`config.mk`:
```
export PLATFORM = asap7
export DESIGN_NAME = ps2_scancode_assembler
export DESIGN_NICKNAME = d
export VERILOG_FILES = /design/src/rtl/ps2_scancode_assembler.sv
export SDC_FILE = /design/constraint.sdc
export NUM_CORES = 1
export LEC_CHECK = 0
export BUFFER_PORTS_ARGS = -buffer_cell BUFx4_ASAP7_75t_R
export CAP_MARGIN = 15
export CORE_UTILIZATION = 50
export CORNER = BC
export CTS_BUF_LIST = BUFx2_ASAP7_75t_R BUFx4_ASAP7_75t_R BUFx8_ASAP7_75t_R
export CTS_CLUSTER_DIAMETER = 20
export DETAILED_ROUTE_END_ITERATION = 12
export PLACE_DENSITY = 0.83
export SYNTH_ARGS = -nofsm -noshare
export SYNTH_HDL_FRONTEND = slang
export SYNTH_SLANG_ARGS = --single-unit
```
`constraint.sdc`:
```
# times in ps, capacitances in fF
create_clock -name clk -period 235 [get_ports clk]
set_input_delay 11.75 -clock clk [delete_from_list [all_inputs] [get_ports clk]]
set_output_delay 11.75 -clock clk [all_outputs]
set_load 5 [all_outputs]
```
`src/rtl/ps2_scancode_assembler.sv`:
```
// Folds PS/2 Set-2 byte sequences into single {ext, brk, code} key events, tracks modifier
// keys and holds each event in a one-deep valid/ready slot with sticky overrun reporting.
module ps2_scancode_assembler #(
  parameter int unsigned TIMEOUT_CYCLES = 500000,
  parameter logic [7:0]  PAUSE_CODE     = 8'h77
) (
  input  logic       clk,
  input  logic       rst_n,
  input  logic [7:0] in_data,
  input  logic       in_valid,
  output logic [7:0] out_code,
  output logic       out_ext,
  output logic       out_brk,
  output logic       out_sys,
  output logic       out_valid,
  input  logic       out_ready,
  output logic       mod_shift,
  output logic       mod_ctrl,
  output logic       mod_alt,
  output logic       overrun,
  input  logic       ovr_clear,
  output logic       err_timeout
);

  localparam int unsigned TimerW = ($clog2(TIMEOUT_CYCLES) > 0) ? $clog2(TIMEOUT_CYCLES) : 1;
  localparam logic [TimerW-1:0] TimerLast = TimerW'(TIMEOUT_CYCLES - 1);

  typedef enum logic [2:0] {StIdle, StE0, StF0, StE0F0, StPause} state_e;

  state_e            state_q, state_d;
  logic [2:0]        cnt_q, cnt_d;
  logic [TimerW-1:0] timer_q, timer_d;
  logic              timeout;
  logic              evt_fire, evt_ext, evt_brk, evt_sys;
  logic [7:0]        evt_code;
  logic              mod_upd, shift_d, ctrl_d, alt_d;
  logic              is_sys, is_fake;

  assign is_sys  = in_data inside {8'hAA, 8'hFA, 8'hFE, 8'hEE, 8'h00, 8'hFF};
  assign is_fake = (in_data == 8'h12) || (in_data == 8'h59);

  always_comb begin
    state_d  = state_q;
    cnt_d    = cnt_q;
    timeout  = 1'b0;
    evt_fire = 1'b0;
    evt_code = in_data;
    evt_ext  = 1'b0;
    evt_brk  = 1'b0;
    evt_sys  = 1'b0;
    if (in_valid) begin
      unique case (state_q)
        StIdle: begin
          if (in_data == 8'hE0) begin
            state_d = StE0;
          end else if (in_data == 8'hF0) begin
            state_d = StF0;
          end else if (in_data == 8'hE1) begin
            state_d = StPause;
            cnt_d   = 3'd7;
          end else begin
            evt_fire = 1'b1;
            evt_sys  = is_sys;
          end
        end
        StE0: begin
          if (in_data == 8'hF0) begin
            state_d = StE0F0;
          end else if (in_data != 8'hE0 && in_data != 8'hE1) begin
            state_d  = StIdle;
            evt_fire = !is_fake;
            evt_ext  = 1'b1;
          end
        end
        StF0: begin
          state_d  = StIdle;
          evt_fire = 1'b1;
          evt_brk  = 1'b1;
        end
        StE0F0: begin
          state_d  = StIdle;
          evt_fire = !is_fake;
          evt_ext  = 1'b1;
          evt_brk  = 1'b1;
        end
        StPause: begin
          cnt_d = cnt_q - 3'd1;
          if (cnt_q == 3'd1) begin
            state_d  = StIdle;
            evt_fire = 1'b1;
            evt_ext  = 1'b1;
            evt_code = PAUSE_CODE;
          end
        end
        default: state_d = StIdle;
      endcase
    end else if (state_q != StIdle && timer_q == TimerLast) begin
      state_d = StIdle;
      timeout = 1'b1;
    end
  end

  assign timer_d = (in_valid || state_q == StIdle || timeout) ? '0 : timer_q + 1'b1;

  // Modifiers follow the key stream even when the event itself is dropped.
  assign mod_upd = evt_fire && !evt_sys && (state_q != StPause);

  always_comb begin
    shift_d = mod_shift;
    ctrl_d  = mod_ctrl;
    alt_d   = mod_alt;
    if (mod_upd) begin
      if (!evt_ext && (evt_code == 8'h12 || evt_code == 8'h59)) shift_d = !evt_brk;
      if (evt_code == 8'h14) ctrl_d = !evt_brk;
      if (evt_code == 8'h11) alt_d = !evt_brk;
    end
  end

  always_ff @(posedge clk) begin
    if (!rst_n) begin
      state_q     <= StIdle;
      cnt_q       <= 3'd0;
      timer_q     <= '0;
      err_timeout <= 1'b0;
      mod_shift   <= 1'b0;
      mod_ctrl    <= 1'b0;
      mod_alt     <= 1'b0;
      out_valid   <= 1'b0;
      out_code    <= 8'h00;
      out_ext     <= 1'b0;
      out_brk     <= 1'b0;
      out_sys     <= 1'b0;
      overrun     <= 1'b0;
    end else begin
      state_q     <= state_d;
      cnt_q       <= cnt_d;
      timer_q     <= timer_d;
      err_timeout <= timeout;
      mod_shift   <= shift_d;
      mod_ctrl    <= ctrl_d;
      mod_alt     <= alt_d;
      if (evt_fire && (!out_valid || out_ready)) begin
        out_valid <= 1'b1;
        out_code  <= evt_code;
        out_ext   <= evt_ext;
        out_brk   <= evt_brk;
        out_sys   <= evt_sys;
      end else if (out_ready) begin
        out_valid <= 1'b0;
      end
      if (ovr_clear) begin
        overrun <= 1'b0;
      end else if (evt_fire && out_valid && !out_ready) begin
        overrun <= 1'b1;
      end
    end
  end

endmodule
```
==> impl_results.md, run 1 <==
* RSZ-0062 raised after global routing: false
* Iteration-0 DRC Markers at 88
* Dpl cell area at approximately 37 um^2
* Final ANT Viol Nets at 0
* Worst vdd ir at ~2800 uV
* Commonest non-fill, non-tap cell in the layout: DFFHQNx1
* Register area at ~12 um^2
* Pin count of the biggest net entering global routing at 28
* Clock skew at between 4 and 5 ps
* # diodes at 0
* Drt first pass iters at 2
* Critical Path RT at ~270 ps
* DP Cell Count at 346
* Clock latency on the worst-skew pair at 40 ps
* Mapped Cells at between 200 and 300
* Crit path time final at ~220 ps
* Max Cap Violations at 0
* Final hold viol count at 0
* Commonest non-fill, non-tap cells in the layout: 42 x DFFHQNx1, 32 x INVx1, 30 x AND3x1, 29 x BUFx4, 17 x NAND2x1
* Crit path kind: reg2reg
* CORE AREA at 63.00 um^2
* Area delta synth->final at 17.47%
* Yosys top cell by area: DFFHQNx1
* Post-detailed-route wirelength per cell at around 1.6 um
* Total clock sinks at 42
* DR vias/cell at 6.696
* CTS tree: built
* Mean Syn Cell Area at approximately 0.13 um^2
* Clk buf depth at 2
* Global-route wire length before repair at 954 um
* H-tree depth at 2
* # Post-CTS Setup Buffers at 0
* PortBufs at 29
* Crit path capture type: flop
* Die ar. at roughly 100 um^2
* Power Density at ~13000 nW/um^2
* CTS Buf Count at 5
* Post-route cell area at between 30 and 40 um^2
* Routed WL at between 500 and 600 um
* Worst-margin pin slew at about 62 ps
* Fin crit share at between 90% and 100%
* Initial Util at ~52%
* DIE HEIGHT at between 10 and 15 um
* Multi-input logic area at 17.93 um^2
* Final setup viols at 0
* Netlist Area Pre-Place at approximately 33 um^2
* Final #Nets at approximately 310
* DP Wirelength at 428 um
* Seq/Total Area, Yosys at between 30% and 40%
* Total Routing Usage GR at around 7.2%
* Synth area leaders: DFFHQNx1 38%, AND3x1 8.0%, OA211x2 5.7%
* DRC viols at 0
* Width of the die at around 10 um
* Post-synth net total at 271
* Root buf cell: BUFx2
* Crit path max fanout at 13
* Status: completed
* Placer Congestion at approximately 0.54
* Pre-CTS setup slack at approximately 11 ps
* Clock transition at path regs at roughly 28 ps
* Layout filler cell count at roughly 340
* Final worst setup slack at between 10 and 15 ps
* Pleak at approximately 26 nW
* Slew margin rel. at approximately four fifths
* Top_reg_cell synth: DFFHQNx1
* WP data arrival at around 250 ps
* Final Slew Violations at 0
* Non-filler cells, final at between 300 and 400
* Startpoint types: flop
* Tot Pwr at 0.0004885 W
* Synth cell types at 34
* Hold/Removal Path Class: in2reg
* Row count at 29
* Io pins at 30
* Vias at 2397
* Yosys warning count at 1
* Overflow after GRT at 0
* Maximum clock rate at around 4500 MHz
* Fraction of layout cells with a size suffix above 1 at 37.33%
* Vias in the first global route at ~2300
* Post-synthesis async set-or-reset flop share at 0%
* Synth top area share at 37.53%
* #FFs+latches synth at 42
[per-stage QoR]
step                hold WS (ps)  setup TNS, ps  util, %
floorplan                  14.85         -14.77        -
global placement           31.29              0    59.32
detailed placement         31.63              0    59.32
CTS                       0.2064              0    60.84
global route              0.6770              0    60.84
finish                     1.809              0    60.84
[layout make-up]
cell class | instances | share of cell area, %
Tap cell | 58 | 4.412
Timing Repair Buffer | 46 | 11.45
Sequential cell | 42 | 31.95
Clock inverter | 1 | 0.1521
Clock buffer | 7 | 1.598
Inverter | 32 | 3.652
Multi-Input combinational cell | 172 | 46.79
[logic make-up after synthesis]
group	count (synthesis)	share of synthesized area (%)
DFF	42	37.53
adders and majority gates	1	0.4021
and+or+nand+nor	119	34.99
buffers and inverters	44	7.507
AOI/OAI and AO/OA	46	16.62
xor gates and xnor gates	6	2.949
[synthesized netlist by cell type, types with 2 or more instances]
cell,n
AO33x2,2
OR3x1,8
OR3x4,2
INVx1,32
OA21x2,5
BUFx3,2
OR2x4,4
OR5x1,3
OAI21x1,7
XOR2x2,5
OR4x1,10
OR2x2,5
AO21x1,9
BUFx6f,2
AOI21x1,2
BUFx2,8
DFFHQNx1,42
AND3x1,30
NOR2x1,14
OA211x2,16
NAND2x1,17
OA221x2,2
AND4x1,11
AND2x2,10
[metal layers]
| metal | global-route usage, % | vias to the layer above | part of all wire [%] | wire, um |
|---|---|---|---|---|
| M1 | - | 984 | - | - |
| M2 | 16.59 | 1239 | 40 | 224 |
| M3 | 13.73 | 147 | 47 | 259 |
| M4 | 2.271 | 27 | 9.4 | 52 |
| M5 | 2.367 | 0 | 3.4 | 19 |
| M6 | 0 | 0 | 0 | 0 |
| M7 | 0 | - | 0 | 0 |
[worst paths after layout]
check | depth (start not counted) | slack [ps] | endpoint | startpoint
setup / recovery | 6 | 12 | out_code[6] | state_q[2]
hold / removal | 2 | 2 | overrun | rst_n
setup reg to reg | 6 | 12 | out_code[6] | state_q[2]
hold reg to reg | 2 | 46 | overrun | overrun
[report_power, final]
part / switching [W] / internal, W
Combinational: 0.0000392 / 0.0000318
Clock: 0.0000860 / 0.0000548
Sequential: 0.00000223 / 0.000274
[critical path, stage by stage (launching register included)]
cell	delay [ps]
DFFHQNx1	50
INVx1	16
AND4x1	31
AOI21x1	12
OA221x2	42
NOR2x1	32
OA211x2	29
[state kept, by name (all words and copies together) (netlist names)]
signal	cells
out_ext	1
cnt_q	3
out_sys	1
overrun	1
mod_shift	1
state_q	3
mod_alt	1
timer_q	19
out_valid	1
mod_ctrl	1
err_timeout	1
out_brk	1
out_code	8
[what timing repair did]
item | in CTS | in global routing
endpoints found under the hold margin | 3 | 0
hold buffers | 4 | 0
gates resized for setup | 0 | 0
(Power assumes the default switching activity.)
==> run 2: changes to the inputs <==
--- a/config.mk
+++ b/config.mk
@@ -9,7 +9,6 @@
 export CAP_MARGIN = 15
 export CORE_UTILIZATION = 50
 export CORNER = BC
-export CTS_BUF_LIST = BUFx2_ASAP7_75t_R BUFx4_ASAP7_75t_R BUFx8_ASAP7_75t_R
 export CTS_CLUSTER_DIAMETER = 20
 export DETAILED_ROUTE_END_ITERATION = 12
 export PLACE_DENSITY = 0.83
==> run 2 against run 1 <==
  * Cell count unchanged
  * Utilization grew 0.19 points
  * Highest routed layer unchanged
  * Maximum frequency about the same
  * Register-to-register slack hardly changed
  * Sequential share of layout area is 0.097 points lower
  * Worst setup slack worse by 0.21 ps
  * Via count is 1.5% higher
  * Clock power rose by 13%
  * Die area stayed put
  * Clock-buffer cell count up 1
  * Critical path depth is the same
  * Non-clock buffer count did not move
==> impl_results.md, run 2 (synthesis results as in run 1) <==
* Status: completed
* Top layer in use: M5
* H-tree depth at 2 (unchanged)
* Final hold viol count at 0 (unchanged)
* Row count at 29 (unchanged)
* Clock skew at 4.444 ps (+0.4153 ps)
* CORE AREA at 63.00 um^2 (unchanged)
* Dpl cell area at 37.37 um^2 (unchanged)
* DR WL M4 at 54 um (+3.8%)
* Post-route cell area at 38.45 um^2 (+0.30%)
* Width of the die at 10.08 um (unchanged)
* M3 wire len at 259 um (unchanged)
* Clock latency on the worst-skew pair at 40 ps (about the same)
* Iteration-0 DRC Markers at 96 (+9.1%)
* Largest reg by FF count: timer_q
* Largest registers: timer_q (19), out_code (8)
* Final setup viols at 0 (unchanged)
* Slew margin rel. at 80.21% (-0.57 points)
* Final ANT Viol Nets at 0 (unchanged)
* Vias at 2433 (+1.5%)
* Worst vdd ir at 3162 uV (+11%)
* Clk buf depth at 2 (unchanged)
* Critical-path top delay cell: DFFHQNx1
* RSZ-0062 raised after global routing: false
* Crit path max-delay family: compound AO/OA/AOI/OAI gates
* Routed WL at 558 um (+0.54%)
* Startpoint types: flop
* CTS Buf Count at 5 (unchanged)
* Drt first pass iters at 2 (unchanged)
* Commonest non-fill, non-tap cell in the layout: DFFHQNx1
* Vias in the first global route at 2262 (+0.044%)
* Area delta synth->final at 17.83%
* Crit path time final at 222.8 ps (+0.2069 ps)
* Crit path buf inv count at 1 (unchanged)
* Maximum clock rate at 4488 MHz (about the same)
* Biggest cell delay along the critical path at 47 ps (-3 ps)
* Total Routing Usage GR at 7.125% (-0.050 points)
* DIE HEIGHT at 10.08 um (unchanged)
* Total clock sinks at 42 (unchanged)
* PortBufs at 29 (unchanged)
* DP Wirelength at 428 um (unchanged)
* Crit path kind: reg2reg
* DR vias/cell at 6.796 (+1.5%)
* Io pins at 30 (unchanged)
* Post-detailed-route wirelength per cell at 1.559 um (+0.54%)
* CTS tree: built
* Commonest non-fill, non-tap cells in the layout: 42 x DFFHQNx1, 32 x INVx1, 30 x AND3x1, 29 x BUFx4, 17 x NAND2x1
* Worst-margin pin slew at 63.33 ps (+1.825 ps)
* Max Cap Violations at 0 (unchanged)
* Setup TNS Final at 0 ps (unchanged)
* Number of flip-flops in the largest register at 19 (unchanged)
* Wire length on M2 at 223 um (-0.45%)
* Initial Util at 51.79% (unchanged)
* Crit-path cells: INVx1, AND4x1, AOI21x1, OA221x2, NOR2x1, OA211x2
* DRC viols at 0 (unchanged)
* Die ar. at 101.6 um^2 (unchanged)
* Root buf cell: BUFx2
* # diodes at 0 (unchanged)
* Hold/Removal Path Class: in2reg
* WP data arrival at 254 ps (about the same)
* # Post-CTS Setup Buffers at 0 (unchanged)
* Pin count of the biggest net entering global routing at 28 (unchanged)
* Final #Nets at 312 (unchanged)
* Fraction of layout cells with a size suffix above 1 at 37.33% (unchanged)
* Pleak at 25.93 nW (+0.51%)
* R2R setup slack at 12 ps (about the same)
* Overflow after GRT at 0 (unchanged)
* Global-route wire length before repair at 951 um (-0.31%)
* Power Density at 13210 nW/um^2 (+3.6%)
* Tot Pwr at 0.0005078 W (+4.0%)
* Crit path max fanout at 13 (unchanged)
* Fin crit share at 94.81% (about the same)
* Placer Congestion at 0.5445 (unchanged)
* Clock transition at path regs at 29 ps (about the same)
* Critical Path RT at 266 ps (about the same)
* Final Slew Violations at 0 (unchanged)
* Crit path capture type: flop
==> run 2: timing repair <==
item / in CTS / in global routing
hold endpoints to repair: 3 / 0
hold buffers: 4 / 0
resized for setup: 0 / 0
==> run 2: worst paths after layout <==
check / from / endpoint / depth (start not counted)
max: cnt_q[0] / out_ext / 6
min: rst_n / overrun / 2
max reg2reg: cnt_q[0] / out_ext / 6
min reg2reg: overrun / overrun / 2
==> run 2: metal layers <==
layer,track usage (%),up-vias
M1,-,984
M2,16.62,1263
M3,13.57,157
M4,2.271,29
M5,2.240,0
M6,0,0
M7,0,-
==> run 2: report_power, final <==
part	switching, W	internal, W	leakage, nW	total, W
logic	0.0000393	0.0000318	18.5	0.0000711
clock network	0.0000869	0.0000732	0.576	0.000160
registers	0.00000223	0.000274	6.89	0.000277
==> run 2: layout make-up <==
| cell class | instances | area, um^2 |
|---|---|---|
| Fill cell | 336 | 24.55 |
| Multi-Input combinational cell | 172 | 17.93 |
| Sequential cell | 42 | 12.25 |
| Timing Repair Buffer | 46 | 4.389 |
| Tap cell | 58 | 1.691 |
| Inverter | 32 | 1.400 |
| Clock buffer | 8 | 0.7873 |
==> run 2: through the flow <==
stage | worst slack, ps | std cells | hold WS, ps | utilization (%)
after global placement | 14.83 | 346 | 31.29 | 59.32
after detailed placement | 10.60 | 346 | 31.63 | 59.32
after CTS | 13.39 | 358 | 0.4158 | 61.03
final | 12.20 | 358 | 1.624 | 61.03
after global routing | 4.675 | 358 | 0.8965 | 61.03
after floorplan | -14.77 | 258 | 14.85 | -
